### config.mk
export PLATFORM = ihp-sg13g2
export DESIGN_NAME = fetch_stage
export DESIGN_NICKNAME = d
export VERILOG_FILES = /design/src/rtl/fetch_stage.sv
export SDC_FILE = /design/constraint.sdc
export NUM_CORES = 1
export LEC_CHECK = 0
export BUFFER_PORTS_ARGS = -buffer_cell sg13g2_buf_2
export CAP_MARGIN = 15
export CORE_MARGIN = 20
export CORE_UTILIZATION = 45
export DETAILED_ROUTE_END_ITERATION = 16
export GPL_TIMING_DRIVEN = 0
export HOLD_SLACK_MARGIN = 0.05
export PLACE_DENSITY = 0.75
export SYNTH_ARGS = -nofsm -noshare
export SYNTH_HDL_FRONTEND = slang
export SYNTH_SLANG_ARGS = --single-unit
### constraint.sdc
create_clock -name clock -period 1.5 [get_ports clock]
set_input_delay 0.15 -clock clock [delete_from_list [all_inputs] [get_ports clock]]
set_output_delay 0.15 -clock clock [all_outputs]
set_load 0.01 [all_outputs]
### src/rtl/fetch_stage.sv
// fetch_stage: two-wide instruction fetch stage.
//
// Holds the architectural fetch PC and drives the I-cache line address.
// Each cycle it forms a group of up to two instructions from the returned
// line and registers it for the branch predictor and dispatch. Rollback and
// predicted-taken redirects load a new PC and insert one bubble. Two
// saturating performance counters track accepted instructions and bubbles.
//
// Ports:
//   clock, reset        system clock, synchronous active-high reset
//   proc2Icache_addr    8-byte aligned line address of the fetch PC
//   Icache_data_out     line data: [31:0] at addr, [63:32] at addr+4
//   Icache_valid_out    same-cycle hit (low = miss, retry)
//   dispatch_stall      dispatch cannot take the output group this cycle
//   bp_rollback_en      rollback redirect (overrides stall)
//   bp_take_branch      per-slot predicted-taken for the output group
//   bp_target           redirect PC; bits [1:0] are ignored
//   if_NPC_out          per-slot PC+4
//   if_IR_out           per-slot instruction (NOOP_INST when invalid)
//   if_valid_out        per-slot valid
//   if_PC_reg           current fetch PC
//   perf_fetched        valid instructions accepted by dispatch
//   perf_bubbles        free dispatch cycles with a fully invalid group
module fetch_stage #(
    parameter int          NUM_SUPER = 2,
    parameter logic [63:0] RESET_PC  = 64'h0,
    parameter logic [31:0] NOOP_INST = 32'h47ff041f
) (
    input  logic                       clock,
    input  logic                       reset,
    output logic [63:0]                proc2Icache_addr,
    input  logic [63:0]                Icache_data_out,
    input  logic                       Icache_valid_out,
    input  logic                       dispatch_stall,
    input  logic                       bp_rollback_en,
    input  logic [NUM_SUPER-1:0]       bp_take_branch,
    input  logic [63:0]                bp_target,
    output logic [NUM_SUPER-1:0][63:0] if_NPC_out,
    output logic [NUM_SUPER-1:0][31:0] if_IR_out,
    output logic [NUM_SUPER-1:0]       if_valid_out,
    output logic [63:0]                if_PC_reg,
    output logic [63:0]                perf_fetched,
    output logic [63:0]                perf_bubbles
);

    logic [63:0] pc_reg;
    logic        consume;
    logic        redirect_pred;
    logic        redirect;
    logic        count_en;
    logic [63:0] redirect_pc;
    logic        unused_tgt_bits;

    logic [1:0][31:0] grp_ir;
    logic [1:0][63:0] grp_npc;
    logic [1:0]       grp_valid;
    logic [63:0]      seq_pc;

    logic [63:0] fetched_inc;
    logic [64:0] fetched_sum;
    logic [64:0] bubbles_sum;
    logic [63:0] fetched_next;
    logic [63:0] bubbles_next;

    assign proc2Icache_addr = {pc_reg[63:3], 3'b000};
    assign if_PC_reg        = pc_reg;

    assign consume         = !dispatch_stall;
    assign redirect_pred   = consume && (|bp_take_branch) && !bp_rollback_en;
    assign redirect        = bp_rollback_en || redirect_pred;
    assign count_en        = consume && !bp_rollback_en;
    assign redirect_pc     = {bp_target[63:2], 2'b00};
    assign unused_tgt_bits = ^bp_target[1:0];

    // An odd-word PC only has one instruction left in the line, so slot1
    // is invalid and the next sequential PC is the following line.
    always_comb begin
        grp_npc[0] = pc_reg + 64'd4;
        grp_npc[1] = pc_reg + 64'd8;
        if (pc_reg[2]) begin
            grp_ir[0] = Icache_data_out[63:32];
            grp_ir[1] = NOOP_INST;
            grp_valid = 2'b01;
            seq_pc    = pc_reg + 64'd4;
        end else begin
            grp_ir[0] = Icache_data_out[31:0];
            grp_ir[1] = Icache_data_out[63:32];
            grp_valid = 2'b11;
            seq_pc    = pc_reg + 64'd8;
        end
    end

    // Counters saturate: a carry out of the 64-bit sum pins them at all-ones.
    always_comb begin
        fetched_inc  = 64'(if_valid_out[0]) + 64'(if_valid_out[1]);
        fetched_sum  = {1'b0, perf_fetched} + {1'b0, fetched_inc};
        bubbles_sum  = {1'b0, perf_bubbles} + 65'((if_valid_out == '0) ? 1 : 0);
        fetched_next = fetched_sum[64] ? '1 : fetched_sum[63:0];
        bubbles_next = bubbles_sum[64] ? '1 : bubbles_sum[63:0];
    end

    always_ff @(posedge clock) begin
        if (reset) begin
            pc_reg       <= RESET_PC;
            if_valid_out <= '0;
            if_IR_out    <= {NOOP_INST, NOOP_INST};
            if_NPC_out   <= '0;
            perf_fetched <= '0;
            perf_bubbles <= '0;
        end else begin
            if (count_en) begin
                perf_fetched <= fetched_next;
                perf_bubbles <= bubbles_next;
            end
            if (redirect) begin
                // The line fetched this cycle is on the wrong path.
                pc_reg       <= redirect_pc;
                if_valid_out <= '0;
                if_IR_out    <= {NOOP_INST, NOOP_INST};
                if_NPC_out   <= '0;
            end else if (dispatch_stall) begin
                // Hold PC and output group; a taken prediction waits for consume.
            end else if (!Icache_valid_out) begin
                if_valid_out <= '0;
                if_IR_out    <= {NOOP_INST, NOOP_INST};
                if_NPC_out   <= '0;
            end else begin
                pc_reg       <= seq_pc;
                if_valid_out <= grp_valid;
                if_IR_out    <= grp_ir;
                if_NPC_out   <= grp_npc;
            end
        end
    end

endmodule

==> key figures, run 1 <==
Drt
  – Pre-antenna DRT Iters: 5
  – DRC viols: 0
  – Total Wirelength: 137000 µm
  – WL per Instance: 33.9 µm
  – DRT antenna net count: 0
  – WL Metal2: 65300 µm
  – Overall via count from detail_route: 24000
  – Metal3 Wirelength: 59200 µm
  – Via density: 5.92
  – Metal4 wire len: 12300 µm
  – DR iter-0 viols: 2103

Layout
  – Share of post-route cells with drive strength above 1: 32.7%
  – Area occupied by multi-input gates: 17300 µm²
  – Reg with most FFs: if_NPC_out
  – Fillers: 3765
  – FF+latch area: 18800 µm²
  – Antenna diode count: 0
  – Area Overhead vs Synth: 51.2%
  – Post-Route Utilization: 68.9%
  – Max reg flops: 124
  – # nets final: 4181
  – Final instance area: 58800 µm²

Timing
  – Slew @ Worst Pin: 0.414 ns
  – Fin. Hold Viols: 0
  – Final worst slack: -0.322 ns
  – Final max-slew violation count: 0
  – Slew margin rel.: 83.5%
  – Finish-stage setup viols: 247
  – Final Cycle Share: 121%
  – RSZ-0062 raised after global routing: yes
  – Min cycle time layout: 1.82 ns
  – Final clock skew: 0.0101 ns
  – Max-fanout violation count: 0
  – Setup TNS: -27.46 ns
  – Max Freq: 549 MHz

Clocking
  – H-tree depth: 3
  – Sinks on Clock Net: 379
  – Clock transition at path regs: 0.03 ns
  – Num CTS Buffers: 57
  – TritonCTS clock tree: done
  – Clock tree buffer depth: 3
  – Clock Tree Root: buf_16
  – Worst skew pair latency: 0.29 ns

Critical path
  – Cell family with most CP delay: simple AND/OR/NAND/NOR gates
  – Req. time, crit path: 1.65 ns
  – CP max FO: 8
  – Setup crit end: if_NPC_out[105]
  – R2R Path Start: if_PC_reg[36]
  – Crit path arrival time: 1.98 ns
  – Flop-to-flop setup slack: -0.32 ns
  – CP dominant cell by count: buf_2
  – Crit path depth: 9
  – Worst path max stage delay: 0.23 ns
  – RR Endpoint: if_NPC_out[105]
  – Critical Path Source: if_PC_reg[36]
  – Startpoint types: flop
  – Buf/Inv on CP: 3
  – Reg2Reg Depth: 9
  – Slowest-stage cell, CP: dfrbpq_1
  – CP Capture Type: flop
  – CP cell instances: buf_2, nand2_1, or4_1, buf_8, nor4_2, buf_2, nand3_1, xor2_1, o21ai_1
  – Setup CP Type: reg2reg

Power
  – Cell area power density: 418 nW/µm²
  – Sw frac: 17.8%
  – Leakage: 2.19 µW
  – Logic pwr share: 8.0%
  – Int Power: 20200 µW
  – Power share of the clock group: 35.7%
  – Total Power: 24600 µW
  – VDD IR max: 0.00636 V
  – Switching Power: 4380 µW
  – Register share of total power: 56.4%

Yosys
  – Yosys cell types: 35
  – Post-synthesis sequential area ratio: 47.8%
  – Leading area contributor after synthesis: dfrbpq_1
  – Synth top area share: 47.8%
  – #FFs+latches synth: 379
  – Synth Cell Area: 38900 µm²
  – YS warnings: 1
  – Synthesized area per cell: 15.9 µm²
  – Top cells by area, synth: dfrbpq_1, nand2_1, o21ai_1, buf_1, xor2_1
  – Top-count cell post-synth: dfrbpq_1
  – Post-synthesis cell count: 2439
  – Synth cell count leaders: dfrbpq_1, nand2_1, buf_1
  – Main flop type after synthesis: dfrbpq_1

Job
  – Max Cap Viol: 0

Min path
  – Min-Delay Path Class: in2reg
  – Hold Path Origin: Icache_data_out[44]

Placement
  – Port buffer count: 570
  – Placed cell area: 47800 µm²
  – DP Wirelength: 99600 µm
  – GPL Wtd Cong: 0.611
  – Pre-CTS setup slack: -0.925 ns

Floorplanning
  – Row count: 77
  – Tap cells: 0
  – Die Ht: 334 µm
  – Die area: 111000 µm²
  – Die X: 334 µm
  – Initial Util: 45.5%
  – I/O Pins: 585
  – Core area: 85400 µm²

Status
  – Failing checks: negative setup slack
  – Status: finished, violations left

Global route
  – Number of global-route vias before repair: 22100
  – Antenna violations before repair: 0
  – Total gr overflow: 0
  – Total GRT Usage: 14.5%
  – Largest net degree at the start of global routing: 9
  – Global-route wire length before repair: 181000 µm
-- logic make-up (layout without fill, tap and decap cells) --
kind of cell	count (synthesis)	in the layout	share of synthesized area, %
AOI/OAI and AO/OA	473	473	11.8
xor gates and xnor gates	225	225	8.40
buffers and inverters	494	1714	10.9
DFF	379	379	47.8
muxes	18	18	0.840
other	2	388	0.0373
and+or+nand+nor	848	848	20.3
-- how the worst min path moves through the flow --
stage,to,slack [ns],cells past startpoint
2_1_floorplan,if_PC_reg[49],0.25,2
3_3_place_gp,if_NPC_out[73],0.27,2
3_5_place_dp,if_NPC_out[73],0.28,2
4_1_cts,if_PC_reg[15],0.05,4
5_1_grt,if_IR_out[60],0.04,3
6_report,if_IR_out[44],0.09,3
-- repair_timing --
| item | 4_1_cts | 5_1_grt |
|---|---|---|
| hold endpoints to repair | 68 | 0 |
| resized for setup | 436 | 341 |
| setup buffers | 234 | 258 |
| pin swaps | 169 | 225 |
| endpoints found under the setup margin | 369 | 344 |
| hold buffers | 68 | 0 |
-- cell type report --
type	instances	share of cell area, %
Multi-Input combinational cell	1564	29.4
Tie cell	388	4.79
Inverter	108	1.01
Buffer	312	6.13
Sequential cell	379	31.9
Timing Repair Buffer	1236	22.3
Clock buffer	58	4.48
-- tightest hold or removal path, cell delays in order --
cell and delay [ns]:
buf_2 0.06, a22oi_1 0.08, inv_1 0.04
-- through the flow --
stage                     hold WS (ns)  cells
after floorplan                  0.246   2825
after CTS                       0.0501   3850
final                           0.0862   4045
after detailed placement         0.275   3528
after global placement           0.270   3395
after global routing            0.0405   4045
-- power by group through the flow --
stage	Clock, µW	Combinational [µW]	Sequential [µW]
after detailed placement	0	1590	13900
after global routing	9130	2090	13900
after CTS	8740	1840	13900
after global placement	0	1500	13900
after floorplan	0	860	13900
final	8780	1960	13900
-- per-layer routing --
metal / GRT usage [%] / share of wire (%) / vias to the layer above
Metal3: 23.5 / 43 / 1446
Metal1: - / - / 11300
Metal5: 0 / 0.32 / -
Metal2: 34.5 / 48 / 11200
Metal4: 1.30 / 9.0 / 66
-- cells in the final DEF (no fill, tap or decap), types with 28 or more instances in the layout --
| cell | count |
|---|---|
| a21oi_2 | 101 |
| nor3_2 | 36 |
| nand2b_1 | 29 |
| a22oi_1 | 70 |
| inv_1 | 106 |
| nand4_1 | 89 |
| nor4_2 | 40 |
| a21o_1 | 33 |
| nor2_1 | 81 |
| nand3_1 | 128 |
| buf_2 | 699 |
| buf_16 | 98 |
| dfrbpq_2 | 111 |
| a21oi_1 | 58 |
| nor3_1 | 28 |
| tiehi | 379 |
| buf_1 | 590 |
| dlygate4sd3_1 | 68 |
| and2_1 | 28 |
| o21ai_1 | 204 |
| nand2_2 | 31 |
| dfrbpq_1 | 268 |
| xor2_1 | 117 |
| xnor2_1 | 108 |
| nor2_2 | 33 |
| buf_4 | 43 |
| nand2_1 | 228 |
| buf_8 | 108 |
(Power assumes the default switching activity.)
==> run 2, diff against run 1 <==
- SKIP_CTS_REPAIR_TIMING: not set -> 1
==> key figures, run 2 (synthesis results as in run 1) <==
Layout
  – Area occupied by multi-input gates: 16900 µm² (was 17300 µm²)
  – Max reg flops: 124 (unchanged)
  – Final instance area: 56000 µm² (was 58800 µm²)
  – Fillers: 4129 (was 3765)
  – Area Overhead vs Synth: 44.0% (was 51.2%)
  – Post-Route Utilization: 65.6% (was 68.9%)
  – Antenna diode count: 0 (unchanged)
  – FF+latch area: 18700 µm² (was 18800 µm²)
  – Commonest cells after routing, fill and taps aside: buf_2, buf_1, tiehi (unchanged)
  – # nets final: 3988 (was 4181)
  – Reg with most FFs: if_NPC_out (unchanged)
  – Share of post-route cells with drive strength above 1: 29.8% (was 32.7%)
  – Most common cell after layout, fill and taps aside: buf_2 (unchanged)

Min path
  – Hold Path End: if_IR_out[37] (was if_IR_out[44])
  – Min-Delay Path Class: in2reg (unchanged)
  – Hold Path Origin: Icache_data_out[37] (was Icache_data_out[44])
  – Hold Crit Depth: 3 (unchanged)

Critical path
  – R2R Path Start: if_PC_reg[4] (was if_PC_reg[36])
  – Reg2Reg Depth: 11 (was 9)
  – Crit path arrival time: 1.98 ns (about the same)
  – Flop-to-flop setup slack: -0.32 ns (about the same)
  – Startpoint types: flop (unchanged)
  – RR Endpoint: if_NPC_out[47] (was if_NPC_out[105])
  – CP max FO: 5 (was 8)
  – CP Capture Type: flop (unchanged)
  – Req. time, crit path: 1.66 ns (was 1.65 ns)
  – Setup CP Type: reg2reg (unchanged)

Drt
  – DRC viols: 0 (unchanged)
  – Metal3 Wirelength: 56900 µm (was 59200 µm)
  – Pre-antenna DRT Iters: 5 (unchanged)
  – DR iter-0 viols: 1603 (was 2103)
  – Metal4 wire len: 9410 µm (was 12300 µm)
  – Via density: 5.83 (was 5.92)
  – Overall via count from detail_route: 22400 (was 24000)
  – WL per Instance: 33.2 µm (was 33.9 µm)
  – DRT antenna net count: 0 (unchanged)
  – Total Wirelength: 128000 µm (was 137000 µm)
  – WL Metal2: 61100 µm (was 65300 µm)

Timing
  – RSZ-0062 raised after global routing: yes (unchanged)
  – Min cycle time layout: 1.82 ns (about the same)
  – Finish-stage setup viols: 225 (was 247)
  – Final Cycle Share: 122% (was 121%)
  – Fin. Hold Viols: 0 (unchanged)
  – Final max-slew violation count: 0 (unchanged)
  – Max-fanout violation count: 0 (unchanged)
  – Final clock skew: 0.0101 ns (about the same)
  – Slew margin rel.: 81.5% (was 83.5%)
  – Max Freq: 549 MHz (about the same)
  – Final worst slack: -0.323 ns (was -0.322 ns)
  – Slew @ Worst Pin: 0.464 ns (was 0.414 ns)

Status
  – Failing checks: negative setup slack (unchanged)
  – Status: finished, violations left (unchanged)

Global route
  – Antenna violations before repair: 0 (unchanged)
  – Global-route wire length before repair: 168000 µm (was 181000 µm)
  – Total gr overflow: 0 (unchanged)
  – Largest net degree at the start of global routing: 9 (unchanged)
  – Total GRT Usage: 13.5% (was 14.5%)
  – Number of global-route vias before repair: 20600 (was 22100)

Clocking
  – Clock tree buffer depth: 3 (unchanged)
  – Sinks on Clock Net: 379 (unchanged)
  – Num CTS Buffers: 57 (unchanged)
  – Worst skew pair latency: 0.29 ns (about the same)
  – Clock transition at path regs: 0.02 ns (was 0.03 ns)
  – TritonCTS clock tree: done (unchanged)
  – Clock Tree Root: buf_16 (unchanged)
  – H-tree depth: 3 (unchanged)

Floorplanning
  – Row count: 77 (unchanged)
  – Tap cells: 0 (unchanged)
  – I/O Pins: 585 (unchanged)
  – Core area: 85400 µm² (unchanged)
  – Die X: 334 µm (unchanged)
  – Die Ht: 334 µm (unchanged)
  – Die area: 111000 µm² (unchanged)
  – Initial Util: 45.5% (unchanged)

Power
  – VDD IR max: 0.00701 V (was 0.00636 V)
  – Cell area power density: 437 nW/µm² (was 418 nW/µm²)
  – Leakage: 2.28 µW (was 2.19 µW)

Placement
  – Placed cell area: 47800 µm² (unchanged)
  – GPL Wtd Cong: 0.611 (unchanged)
  – Port buffer count: 570 (unchanged)
  – DP Wirelength: 99600 µm (unchanged)

Job
  – Max Cap Viol: 0 (unchanged)
-- run 2: cell types whose count changed in the layout (fill, tap and decap cells not counted), moves of 14 or more --
cell	change
buf_1	-124
a21oi_1	+40
a21oi_2	-40
dfrbpq_1	+36
dfrbpq_2	-36
buf_8	-30
buf_2	-24
nor2_1	+14
nor2_2	-14
-- run 2: layout make-up --
cell class                 instances  share of cell area (%)
buffer                           338                    6.84
timing repair buffer            1017                    18.7
tie                              388                    5.03
inverter                         108                    1.05
clock buffer                      58                    4.70
multi-input combinational       1564                    30.2
sequential                       379                    33.4
-- run 2: per-stage QoR --
step / setup WS [ns] / hold slack, ns / setup TNS, ns / cells / total power (µW)
finish: -0.323 / 0.0777 / -29.44 / 3852 / 24500
global route: -0.402 / 0.0524 / -49.35 / 3852 / 25000
CTS: -0.815 / -0.0306 / -137.61 / 3586 / 24200
detailed placement: -0.925 / 0.275 / -204.38 / 3528 / 15500
global placement: -0.489 / 0.270 / -47.30 / 3395 / 15400
floorplan: 0.00750 / 0.246 / 0 / 2825 / 14800
-- run 2: metal layers --
metal | vias to the layer above | GRT usage (%) | part of all wire [%]
Metal3 | 1071 | 22.6 | 44
Metal5 | - | 0 | 0.37
Metal4 | 40 | 1.05 | 7.4
Metal2 | 10400 | 31.4 | 48
Metal1 | 10900 | - | -
-- run 2: worst max-delay path by stage --
stage | from | endpoint | slack (ns) | cells after the start
2_1_floorplan | if_NPC_out[2] | perf_bubbles[49] | 0.007 | 10
5_1_grt | if_PC_reg[4] | if_NPC_out[61] | -0.40 | 12
4_1_cts | if_PC_reg[16] | if_NPC_out[61] | -0.82 | 13
3_5_place_dp | dispatch_stall | if_PC_reg[44] | -0.93 | 12
3_3_place_gp | if_PC_reg[25] | if_NPC_out[50] | -0.49 | 9
6_report | if_PC_reg[4] | if_NPC_out[47] | -0.32 | 11
-- run 2: power breakdown --
group          total [µW]  switching, µW  internal, µW
Sequential          13900            101         13800
Combinational        1880           1070           800
Clock                8740           3110          5620
-- run 2: worst max-delay path: stages (launching register included) --
cell,delay (ns)
dfrbpq_2,0.19
buf_8,0.07
buf_1,0.13
nand4_1,0.13
buf_4,0.12
nor4_2,0.13
buf_2,0.14
nand4_1,0.12
buf_4,0.14
nor4_2,0.28
a21oi_2,0.14
o21ai_1,0.10
